===== src/rtl/if_stage.sv =====
// if_stage: MIPS instruction-fetch stage with PC, IF/ID register and fetch counter; optional IF_MISALIGN_EXC_EN
module if_stage #(
  parameter logic [31:0] RESET_PC   = 32'h00000000,
  parameter logic [31:0] NOP_INSTR  = 32'h00000000,
  parameter logic [31:0] EXC_VECTOR = 32'h00000080
) (
  input  logic        clk,
  input  logic        reset,
  input  logic        stall_if,
  input  logic        flush_id,
  input  logic        redirect_valid,
  input  logic [31:0] redirect_target,
  output logic [31:0] imem_addr,
  input  logic [31:0] imem_instr,
  output logic [31:0] pc,
  output logic [31:0] id_instr,
  output logic [31:0] id_pc_plus4,
  output logic        id_valid,
  output logic [31:0] fetch_count,
  output logic        misalign_exc
);
  logic [31:0] pc_q, pc_d, instr_q, instr_d, pc4_q, pc4_d, cnt_q, cnt_d, redir_pc, pc_plus4;
  logic        valid_q, valid_d, bubble;
`ifdef IF_MISALIGN_EXC_EN
  logic exc_q, exc_d, mis;
  assign mis      = redirect_valid & |redirect_target[1:0];
  assign redir_pc = mis ? EXC_VECTOR : redirect_target;
  // exception flag rides with the bubble it created and holds across stalls
  always_comb exc_d = bubble ? mis : stall_if ? exc_q : 1'b0;
  // exception flag register
  always_ff @(posedge clk) exc_q <= reset ? 1'b0 : exc_d;
  assign misalign_exc = exc_q;
`else
  logic unused_exc;
  assign unused_exc   = ^EXC_VECTOR;
  assign redir_pc     = redirect_target;
  assign misalign_exc = 1'b0;
`endif
  // next PC and IF/ID contents: redirect beats flush beats stall beats capture
  always_comb begin
    pc_plus4 = pc_q + 32'd4;
    bubble   = redirect_valid | flush_id;
    pc_d     = redirect_valid ? redir_pc : stall_if ? pc_q : pc_plus4;
    instr_d  = bubble ? NOP_INSTR : stall_if ? instr_q : imem_instr;
    pc4_d    = bubble ? 32'd0 : stall_if ? pc4_q : pc_plus4;
    valid_d  = bubble ? 1'b0 : stall_if ? valid_q : 1'b1;
    cnt_d    = cnt_q + {31'd0, ~bubble & ~stall_if};
  end
  // pipeline state registers with synchronous reset
  always_ff @(posedge clk) begin
    if (reset) begin
      pc_q    <= RESET_PC;
      instr_q <= NOP_INSTR;
      pc4_q   <= 32'd0;
      valid_q <= 1'b0;
      cnt_q   <= 32'd0;
    end else begin
      pc_q    <= pc_d;
      instr_q <= instr_d;
      pc4_q   <= pc4_d;
      valid_q <= valid_d;
      cnt_q   <= cnt_d;
    end
  end
  assign imem_addr   = pc_q;
  assign pc          = pc_q;
  assign id_instr    = instr_q;
  assign id_pc_plus4 = pc4_q;
  assign id_valid    = valid_q;
  assign fetch_count = cnt_q;
endmodule

===== config.mk =====
export PLATFORM = ihp-sg13g2
export DESIGN_NAME = if_stage
export DESIGN_NICKNAME = d
export VERILOG_FILES = /design/src/rtl/if_stage.sv
export SDC_FILE = /design/constraint.sdc
export NUM_CORES = 1
export LEC_CHECK = 0
export BUFFER_PORTS_ARGS = -buffer_cell sg13g2_buf_2
export CAP_MARGIN = 20
export CORE_ASPECT_RATIO = 1.25
export CORE_MARGIN = 22
export CORE_UTILIZATION = 57
export DETAILED_ROUTE_END_ITERATION = 7
export GPL_TIMING_DRIVEN = 0
export PLACE_DENSITY = 0.88
export SLEW_MARGIN = 40
export SYNTH_ARGS = -nofsm -noshare
export SYNTH_HDL_FRONTEND = slang
export SYNTH_SLANG_ARGS = --single-unit

===== constraint.sdc =====
create_clock -name clk -period 3.2 [get_ports clk]
set_input_delay 0.32 -clock clk [delete_from_list [all_inputs] [get_ports clk]]
set_output_delay 0.32 -clock clk [all_outputs]
set_load 0.1 [all_outputs]

==> flow_summary_export.csv, run 1 <==
group,metric,value,unit
outcome,run_status,"finished, violations left",
outcome,violations,"max-fanout violations",
logic_synthesis,ys_top_cells_by_area,"dfrbpq_1 (50%), a21oi_1 (7.4%), xnor2_1 (5.7%), buf_1 (5.5%), nor2_1 (5.5%)",
clocking,hold_buffers,0,
placed_design,io_buffers,226,
global_routing,grt_first_pass_wirelength,50.55,mm
layout,layout_commonest_cell,"buf_2",
floorplanning,taps,0,
floorplanning,die_h,209.9,um
clocking,root_buffer,"buf_8",
logic_synthesis,synth_seq_cells,129,
logic_synthesis,netlist_area,12550,um2
timing,layout_min_cycle_time,1.728,ns
hold_path,whs_endpoint,"imem_addr[19]",
clocking,clockBufferDepth,3,
global_routing,antenna_found_initial,0,
timing,worst_slack,1.472,ns
detailed_routing,metal4WireLength,2.037,mm
timing,hold_viol_final,0,
logic_synthesis,yosysWarnings,1,
logic_synthesis,ys_types,32,
timing,post-route-period-util,54.01,%
layout,final_nets,1319,
setup_path,critPathKind,"reg -> reg",
timing,finalSetupViolCount,0,
timing,fanout_violations,1,
detailed_routing,wirelength,34.41,mm
placed_design,dp_hpwl,26.34,mm
power,ir_drop,6.034,mV
hold_path,hold_depth,3,
floorplanning,initial_core_util,58.30,%
hold_path,hp-class,"in -> reg",
detailed_routing,vias,7168,
clocking,h-tree-depth,5,
detailed_routing,vias_per_cell,5.739,
placed_design,dp_slack,1.345,ns
clocking,postCtsSetupBuffers,0,
logic_synthesis,ys_seq_area_share,50.34,%
layout,area_growth,38.18,%
detailed_routing,final_antenna_net_count,0,
layout,n_antenna_cell,0,
floorplanning,core,21530,um2
setup_path,rrSetupSlack,1.47,ns
hold_path,min_from,"redirect_target[19]",
layout,n_fill_cell,885,
logic_synthesis,yosysTopAreaCellShare,50.34,%
detailed_routing,drt_pass1_iterations,5,
detailed_routing,wl_metal2,18.42,mm
detailed_routing,drt_iter0_drc,477,
setup_path,worst_setup_path_start_kind,"flop",
global_routing,grt_pass1_vias,6762,
setup_path,cp.required,3.44,ns
setup_path,path_max_fanout,8,
setup_path,r2r-end,"imem_addr[31]",
detailed_routing,drc,0,
timing,slew_violations,0,
placed_design,routabilityCongestion,0.5791,
floorplanning,die_area,37100,um2
detailed_routing,wire_per_inst,27.55,um
setup_path,timing.rr.start,"imem_addr[4]",
global_routing,grt-ovfl-total,0,
floorplanning,pin_count,231,
power,p_leak,385.0,nW
logic_synthesis,synth_top_area_cell,"dfrbpq_1",
job,maxCapViolCount,0,
setup_path,rr_worst_depth,9,
timing,finClkSkew,0.007550,ns
clocking,clk_latency,0.36,ns
clocking,cts_made_buffers,49,
global_routing,grt_max_degree,17,
floorplanning,chipWidth,176.7,um
logic_synthesis,synth_flop_cell,"dfrbpq_1",
global_routing,grt_use_total,12.07,%
timing,slew_headroom,86.15,%
timing,rsz0062_at_grt,"no",
timing,fin_setup_tns,0,ns
clocking,cts_tree,"done",
clocking,path_clk_slew,0.03,ns
clocking,clock-sinks,129,
layout,final_cell_mix,"buf_2 (230), buf_1 (137), dfrbpq_1 (129), tiehi (129), a21oi_1 (102)",
setup_path,critPathCaptureType,"flop",
logic_synthesis,synth_cells,803,
setup_path,worstPathArrival,1.97,ns
timing,tightestPinTransition,0.3473,ns
clocking,cts_resized,0,
power,power_density,278.0,nW/um2
layout,layout-drive-gt1-share,22.90,%
detailed_routing,wl_metal3,13.94,mm
floorplanning,num_rows,43,
logic_synthesis,syn_avg_cell_area,15.63,um2
timing,clock.fmax,578.6,MHz
## cells in the mapped netlist (4+ instances only)
cell type / count
nor2_1: 95
nor2b_1: 4
nand4_1: 22
or3_1: 9
buf_1: 95
xor2_1: 13
and3_1: 4
and2_1: 47
nor3_1: 28
nand3_1: 17
nand3b_1: 5
and4_1: 10
nand2_1: 47
o21ai_1: 54
a21oi_1: 102
buf_2: 4
inv_1: 25
or4_1: 4
nor4_1: 16
buf_4: 4
nand2b_1: 4
xnor2_1: 49
dfrbpq_1: 129
## registers in the layout, summed over array words and instances, names as in the netlist
register / flops
fetch_count: 32
imem_addr: 32
id_instr: 32
id_valid: 1
id_pc_plus4: 32
## cell type report
class                           count  area, um2  share of cell area [%]
Sequential cell                   129       6320                   36.43
Tie cell                          130      943.5                   5.439
Inverter                           25      136.1                  0.7844
Buffer                            103      783.8                   4.518
Clock inverter                      1      5.443                 0.03138
Clock buffer                       49       1504                   8.671
Multi-Input combinational cell    544       5300                   30.55
Timing Repair Buffer              268       2355                   13.58
## power breakdown
| group | switching (mW) | internal (mW) |
|---|---|---|
| clock | 0.608 | 1.48 |
| sequential | 0.0280 | 2.23 |
| combinational | 0.364 | 0.111 |
## critical path, stage by stage (launching register included)
cell      delay, ns
dfrbpq_1       0.21
buf_4          0.13
nand4_1        0.09
buf_2          0.10
buf_1          0.14
or4_1          0.22
buf_1          0.14
or4_1          0.28
o21ai_1        0.12
and4_1         0.17
## through the flow
stage / std cells / hold WS [ns] / utilization [%] / power [mW] / area (um2)
3_3_place_gp: 1157 / 0.2858 / 72.14 / 2.720 / 15530
6_report: 1249 / 0.1192 / 80.56 / 4.823 / 17350
3_5_place_dp: 1199 / 0.2919 / 73.55 / 2.740 / 15840
5_1_grt: 1249 / 0.09337 / 80.56 / 4.936 / 17350
2_1_floorplan: 931 / 0.2942 / - / 2.607 / 13480
4_1_cts: 1249 / 0.09437 / 80.56 / 4.822 / 17350
## per-layer routing
metal / global-route usage (%) / share of wire, % / up-vias
Metal1: - / - / 3546
Metal2: 32.58 / 54 / 3292
Metal3: 16.95 / 41 / 328
Metal4: 0.5163 / 5.9 / 2
Metal5: 0 / 0.035 / -
## worst max-delay path by stage
stage | start | end | slack (ns) | depth (start not counted)
after detailed placement | stall_if | fetch_count[31] | 1.34 | 8
final | imem_addr[4] | imem_addr[31] | 1.47 | 9
after global placement | stall_if | fetch_count[31] | 1.49 | 7
after floorplan | imem_addr[4] | imem_addr[31] | 1.39 | 8
after global routing | fetch_count[6] | fetch_count[30] | 1.38 | 10
after CTS | fetch_count[6] | fetch_count[28] | 1.50 | 10
## cell families (layout without fill, tap and decap cells)
group	count (synthesis)	count (layout)	share of synthesized area [%]
AO/OA/AOI/OAI	163	163	12.01
XOR/XNOR	62	62	7.169
buffers and inverters	128	446	7.328
flip-flops	129	129	50.34
multiplexers	2	2	0.2891
other	2	130	0.1156
AND/OR/NAND/NOR	317	317	22.75
Power figures use the tool's default switching activity.
==> run 2: changes to the inputs <==
- CORE_UTILIZATION: 57 -> 53
- PLACE_DENSITY: 0.88 -> 0.82
- clock period: 3.2 -> 1.8 ns (I/O delays scaled with it)
==> run 2 against run 1 <==
The flow still finishes with violations (max-fanout violations); setup slack worse by 1.4 ns; die area is 5.8% higher; sequential share of layout area is 1.1 points lower; non-clock buffer count is 32 higher; total power is 79% higher.
==> flow_summary_export.csv, run 2 (synthesis gave the netlist of run 1 again) <==
group,metric,value,unit
hold_path,hp-class,"in -> reg",
power,p_leak,474.2,nW
global_routing,grt_use_metal2,31.16,%
clocking,path_clk_slew,0.02,ns
timing,slew_headroom,86.04,%
layout,area_growth,42.49,%
detailed_routing,drt_pass1_iterations,4,
setup_path,worst_setup_path_start_kind,"flop",
setup_path,critPathCaptureType,"flop",
floorplanning,die_area,39250,um2
setup_path,worstPathArrival,1.94,ns
timing,finClkSkew,0.006823,ns
clocking,h-tree-depth,5,
setup_path,cp.required,2.05,ns
job,maxCapViolCount,0,
power,ir_drop,9.331,mV
outcome,run_status,"finished, violations left",
detailed_routing,vias,7163,
layout,final_area,17890,um2
timing,tightestPinTransition,0.3500,ns
timing,rsz0062_at_grt,"no",
global_routing,grt_max_degree,17,
timing,fanout_violations,1,
global_routing,grt.busiest_layer,"Metal2",
global_routing,grt_pass1_vias,6983,
timing,clock.fmax,591.0,MHz
timing,fin_setup_tns,0,ns
layout,final_nets,1351,
placed_design,routabilityCongestion,0.5897,
setup_path,r2r-end,"imem_addr[31]",
placed_design,dp_hpwl,26.71,mm
detailed_routing,drt_iter0_drc,443,
clocking,clockBufferDepth,3,
timing,finalSetupViolCount,0,
floorplanning,pin_count,231,
floorplanning,chipWidth,181.7,um
setup_path,timing.rr.start,"imem_addr[4]",
global_routing,antenna_found_initial,0,
layout,ff_latch_area,6323,um2
timing,hold_viol_final,0,
setup_path,critPathKind,"reg -> reg",
detailed_routing,wirelength,35.05,mm
detailed_routing,wl_metal2,19.29,mm
power,power_density,482.3,nW/um2
clocking,cts_tree,"done",
hold_path,min_from,"redirect_target[20]",
detailed_routing,final_antenna_net_count,0,
detailed_routing,vias_per_cell,5.587,
floorplanning,core,23350,um2
detailed_routing,drc,0,
layout,layout-drive-gt1-share,22.70,%
clocking,cts_made_buffers,49,
hold_path,hold_depth,3,
detailed_routing,wl_metal3,13.88,mm
setup_path,path_max_fanout,8,
clocking,clock-sinks,129,
setup_path,rrSetupSlack,0.11,ns
placed_design,io_buffers,226,
setup_path,rr_worst_depth,9,
global_routing,use_metal4,0.4754,%
timing,worst_slack,0.1078,ns
layout,multi_input_area,5303,um2
clocking,clk_latency,0.37,ns
global_routing,metal3_usage,16.46,%
clocking,root_buffer,"buf_8",
layout,n_fill_cell,1007,
floorplanning,num_rows,45,
timing,layout_min_cycle_time,1.692,ns
floorplanning,taps,0,
placed_design,postPlaceCellArea,15840,um2
timing,post-route-period-util,94.01,%
layout,n_antenna_cell,0,
floorplanning,die_h,216.1,um
layout,final_cell_mix,"buf_2 (232), buf_1 (136), tiehi (129)",
global_routing,grt-ovfl-total,0,
layout,layout_commonest_cell,"buf_2",
timing,slew_violations,0,
detailed_routing,wire_per_inst,27.34,um
hold_path,whs_endpoint,"imem_addr[20]",
detailed_routing,metal4WireLength,1.877,mm
floorplanning,initial_core_util,53.76,%
global_routing,grt_first_pass_wirelength,51.49,mm
global_routing,grt_use_total,11.59,%
outcome,violations,"max-fanout violations",
placed_design,dp_slack,0.06380,ns
run 2: cell count changes in the layout (fill, tap and decap cells not counted), sizes merged:
| cell | change |
|---|---|
| buf | +1 |
| dlygate4sd3 | +32 |
run 2: final cells by class:
cell class | instances | area share [%]
clock buffers | 50 | 8.449
plain buffers | 103 | 4.382
tie cells | 130 | 5.274
flip-flops and latches | 129 | 35.35
repair buffers | 300 | 16.11
inverters | 25 | 0.7607
multi-input cells | 544 | 29.65
clock inverters | 1 | 0.03043
run 2: per-stage QoR:
step / util, % / hold WS (ns) / instances / total power [mW]
2_1_floorplan: - / 0.2756 / 931 / 4.635
3_3_place_gp: 66.53 / 0.2842 / 1157 / 4.838
3_5_place_dp: 67.83 / 0.2862 / 1199 / 4.869
4_1_cts: 76.36 / 0.00003408 / 1279 / 8.609
5_1_grt: 76.60 / 0.001882 / 1282 / 8.838
6_report: 76.60 / 0.01397 / 1282 / 8.627
run 2: worst max-delay path, cell delays in order (launching register included):
cell and delay (ns):
dfrbpq_2 0.20, buf_4 0.12, nand4_1 0.11, buf_2 0.11
buf_1 0.14, or4_1 0.22, buf_1 0.15, or4_1 0.28
or4_1 0.18, and4_1 0.09
run 2: worst max-delay path by stage:
stage                      end  depth (start not counted)           start
6_report         imem_addr[31]                          9    imem_addr[4]
2_1_floorplan    imem_addr[31]                          7    imem_addr[5]
5_1_grt        id_pc_plus4[24]                         10   imem_addr[12]
4_1_cts        fetch_count[30]                         10  fetch_count[7]
3_5_place_dp   fetch_count[31]                          8        stall_if
3_3_place_gp   fetch_count[31]                          7        stall_if
run 2: metal layers:
| metal | up-vias | share of wire, % |
|---|---|---|
| Metal1 | 3615 | - |
| Metal2 | 3271 | 55 |
| Metal3 | 277 | 40 |
| Metal4 | 0 | 5.4 |
| Metal5 | - | 0 |
run 2: report_power, final:
group,internal [mW],switching (mW),total [mW]
clock network,2.64,1.09,3.72
registers,3.97,0.0502,4.02
logic,0.235,0.649,0.885
run 2: what timing repair did:
item,4_1_cts,5_1_grt
endpoints found under the setup margin,0,5
gates resized for setup,0,4
endpoints found under the hold margin,29,3
setup buffers,0,0
hold buffers,29,3
==> run 3: changes to the inputs <==
- CTS_CLUSTER_SIZE: not set -> 4
- clock period: 1.8 -> 1.7 ns (I/O delays scaled with it)
==> run 3 against run 2 <==
The run still ends with max-fanout violations unresolved; cell area grew 1.8%; flip-flop and latch count did not move; sequential share of layout area decreased by 0.62 points; setup slack worse by 0.0064 ns; clock skew increased by 0.0026 ns; total power up 6.4%; clock-buffer cell count is 2 higher; die area is the same; combinational power increased by 9.8%; critical path type unchanged; largest cell class unchanged.
==> flow_summary_export.csv, run 3 (synthesis gave the netlist of run 1 again) <==
group,metric,value,unit
power,ir_drop,8.814,mV
placed_design,dp_hpwl,26.28,mm
detailed_routing,vias_per_cell,5.678,
placed_design,routabilityCongestion,0.5874,
setup_path,path_max_fanout,8,
floorplanning,pin_count,231,
clocking,path_clk_slew,0.02,ns
hold_path,hp-class,"in -> reg",
setup_path,rrSetupSlack,0.10,ns
job,maxCapViolCount,0,
setup_path,worstPathArrival,1.83,ns
placed_design,postPlaceCellArea,15840,um2
global_routing,grt_pass1_vias,7140,
clocking,cts_made_buffers,49,
timing,slew_headroom,85.50,%
timing,post-route-period-util,94.03,%
floorplanning,die_area,39250,um2
timing,slew_violations,0,
timing,layout_min_cycle_time,1.599,ns
layout,final_cell_mix,"buf_2 (237), buf_1 (134), tiehi (129)",
global_routing,grt_use_total,12.09,%
floorplanning,die_h,216.1,um
outcome,run_status,"finished, violations left",
setup_path,crit_slowest_cell,"mux2_1",
detailed_routing,drc,0,
setup_path,max_stage_delay,0.22,ns
clocking,clk_latency,0.37,ns
layout,n_fill_cell,945,
detailed_routing,final_antenna_net_count,0,
power,power_density,504.1,nW/um2
setup_path,critPathKind,"reg -> reg",
detailed_routing,wl_metal2,19.80,mm
floorplanning,core,23350,um2
floorplanning,initial_core_util,53.76,%
global_routing,grt_first_pass_wirelength,53.40,mm
timing,tightestPinTransition,0.3635,ns
floorplanning,num_rows,45,
placed_design,io_buffers,226,
clocking,clockBufferDepth,3,
layout,area_growth,45.09,%
global_routing,antenna_found_initial,0,
detailed_routing,wire_per_inst,27.72,um
timing,fanout_violations,1,
layout,layout-drive-gt1-share,22.79,%
clocking,clock-sinks,129,
detailed_routing,drt_iter0_drc,527,
detailed_routing,wl_metal3,14.08,mm
setup_path,rr_worst_depth,9,
detailed_routing,wirelength,36.11,mm
setup_path,cp.required,1.93,ns
setup_path,critPathCaptureType,"flop",
timing,finalSetupViolCount,0,
power,p_leak,463.5,nW
global_routing,grt-ovfl-total,0,
timing,hold_viol_final,0,
detailed_routing,metal4WireLength,2.175,mm
hold_path,hold_depth,3,
layout,final_nets,1370,
timing,whs,0.02776,ns
setup_path,path_cells,"buf_4 > nand4_1 > buf_2 > buf_2 > or4_1 > buf_1 > nor4_1 > mux2_1 > nor2_1",
layout,layout_commonest_cell,"buf_2",
floorplanning,taps,0,
outcome,violations,"max-fanout violations",
floorplanning,chipWidth,181.7,um
layout,n_antenna_cell,0,
global_routing,grt_max_degree,17,
timing,rsz0062_at_grt,"no",
clocking,root_buffer,"buf_8",
detailed_routing,drt_pass1_iterations,5,
clocking,cts_tree,"done",
timing,finClkSkew,0.009415,ns
setup_path,crit_top_cell,"buf_2",
setup_path,worst_setup_path_start_kind,"flop",
detailed_routing,vias,7399,
clocking,h-tree-depth,5,
layout,final_area,18210,um2
timing,clock.fmax,625.6,MHz
## run 3: changes by cell type in the layout (fill, tap and decap cells not counted)
cell,delta
buf_1,-2
dfrbpq_2,+1
buf_2,+5
dlygate4sd3_1,+18
dfrbpq_1,-1
## run 3: worst paths after layout
path	to	start
max	imem_addr[30]	imem_addr[4]
min	imem_addr[29]	redirect_target[29]
max reg2reg	imem_addr[30]	imem_addr[4]
min reg2reg	id_pc_plus4[5]	id_pc_plus4[5]
## run 3: power breakdown
part / switching (mW) / total, mW / internal [mW]
Sequential: 0.0529 / 4.25 / 4.20
Clock: 1.15 / 3.96 / 2.81
Combinational: 0.700 / 0.972 / 0.272
Total: 1.90 / 9.18 / 7.28
## run 3: layer usage
layer | vias to the layer above | part of all wire [%] | global-route usage, %
Metal5 | - | 0.15 | 0
Metal4 | 14 | 6.0 | 0.5320
Metal3 | 326 | 39 | 16.41
Metal2 | 3400 | 55 | 33.47
Metal1 | 3659 | - | -
## run 3: cell type report
class / instances / area, um2 / area share, %
Buffer: 103 / 785.6 / 4.313
Clock buffer: 52 / 1526 / 8.377
Clock inverter: 1 / 5.443 / 0.02988
Inverter: 25 / 136.1 / 0.7471
Multi-Input combinational cell: 544 / 5303 / 29.12
Sequential cell: 129 / 6325 / 34.72
Tie cell: 130 / 943.5 / 5.180
Timing Repair Buffer: 319 / 3190 / 17.51
## run 3: what timing repair did
| action | 4_1_cts | 5_1_grt |
|---|---|---|
| hold endpoints to repair | 47 | 3 |
| hold buffers | 47 | 3 |
| setup buffers | 0 | 1 |
| gates resized for setup | 0 | 8 |
| endpoints found under the setup margin | 0 | 17 |
## run 3: critical path, delay by kind of cell, from the launching register on
family,cells,cell delay [ns]
multiplexers,1,0.22
flip-flops,1,0.20
AND/OR/NAND/NOR,4,0.58
buffers and inverters,4,0.47
## run 3: through the flow
stage / std cells / util [%] / setup slack, ns / total power, mW / TNS (ns)
2_1_floorplan: 931 / - / 0.0005576 / 4.908 / 0
3_3_place_gp: 1157 / 66.54 / 0.1309 / 5.124 / 0
6_report: 1303 / 78.00 / 0.1015 / 9.183 / 0
5_1_grt: 1303 / 78.00 / 0.002540 / 9.403 / 0
3_5_place_dp: 1199 / 67.85 / -0.02116 / 5.157 / -0.02116
4_1_cts: 1299 / 77.69 / 0.02625 / 9.153 / 0
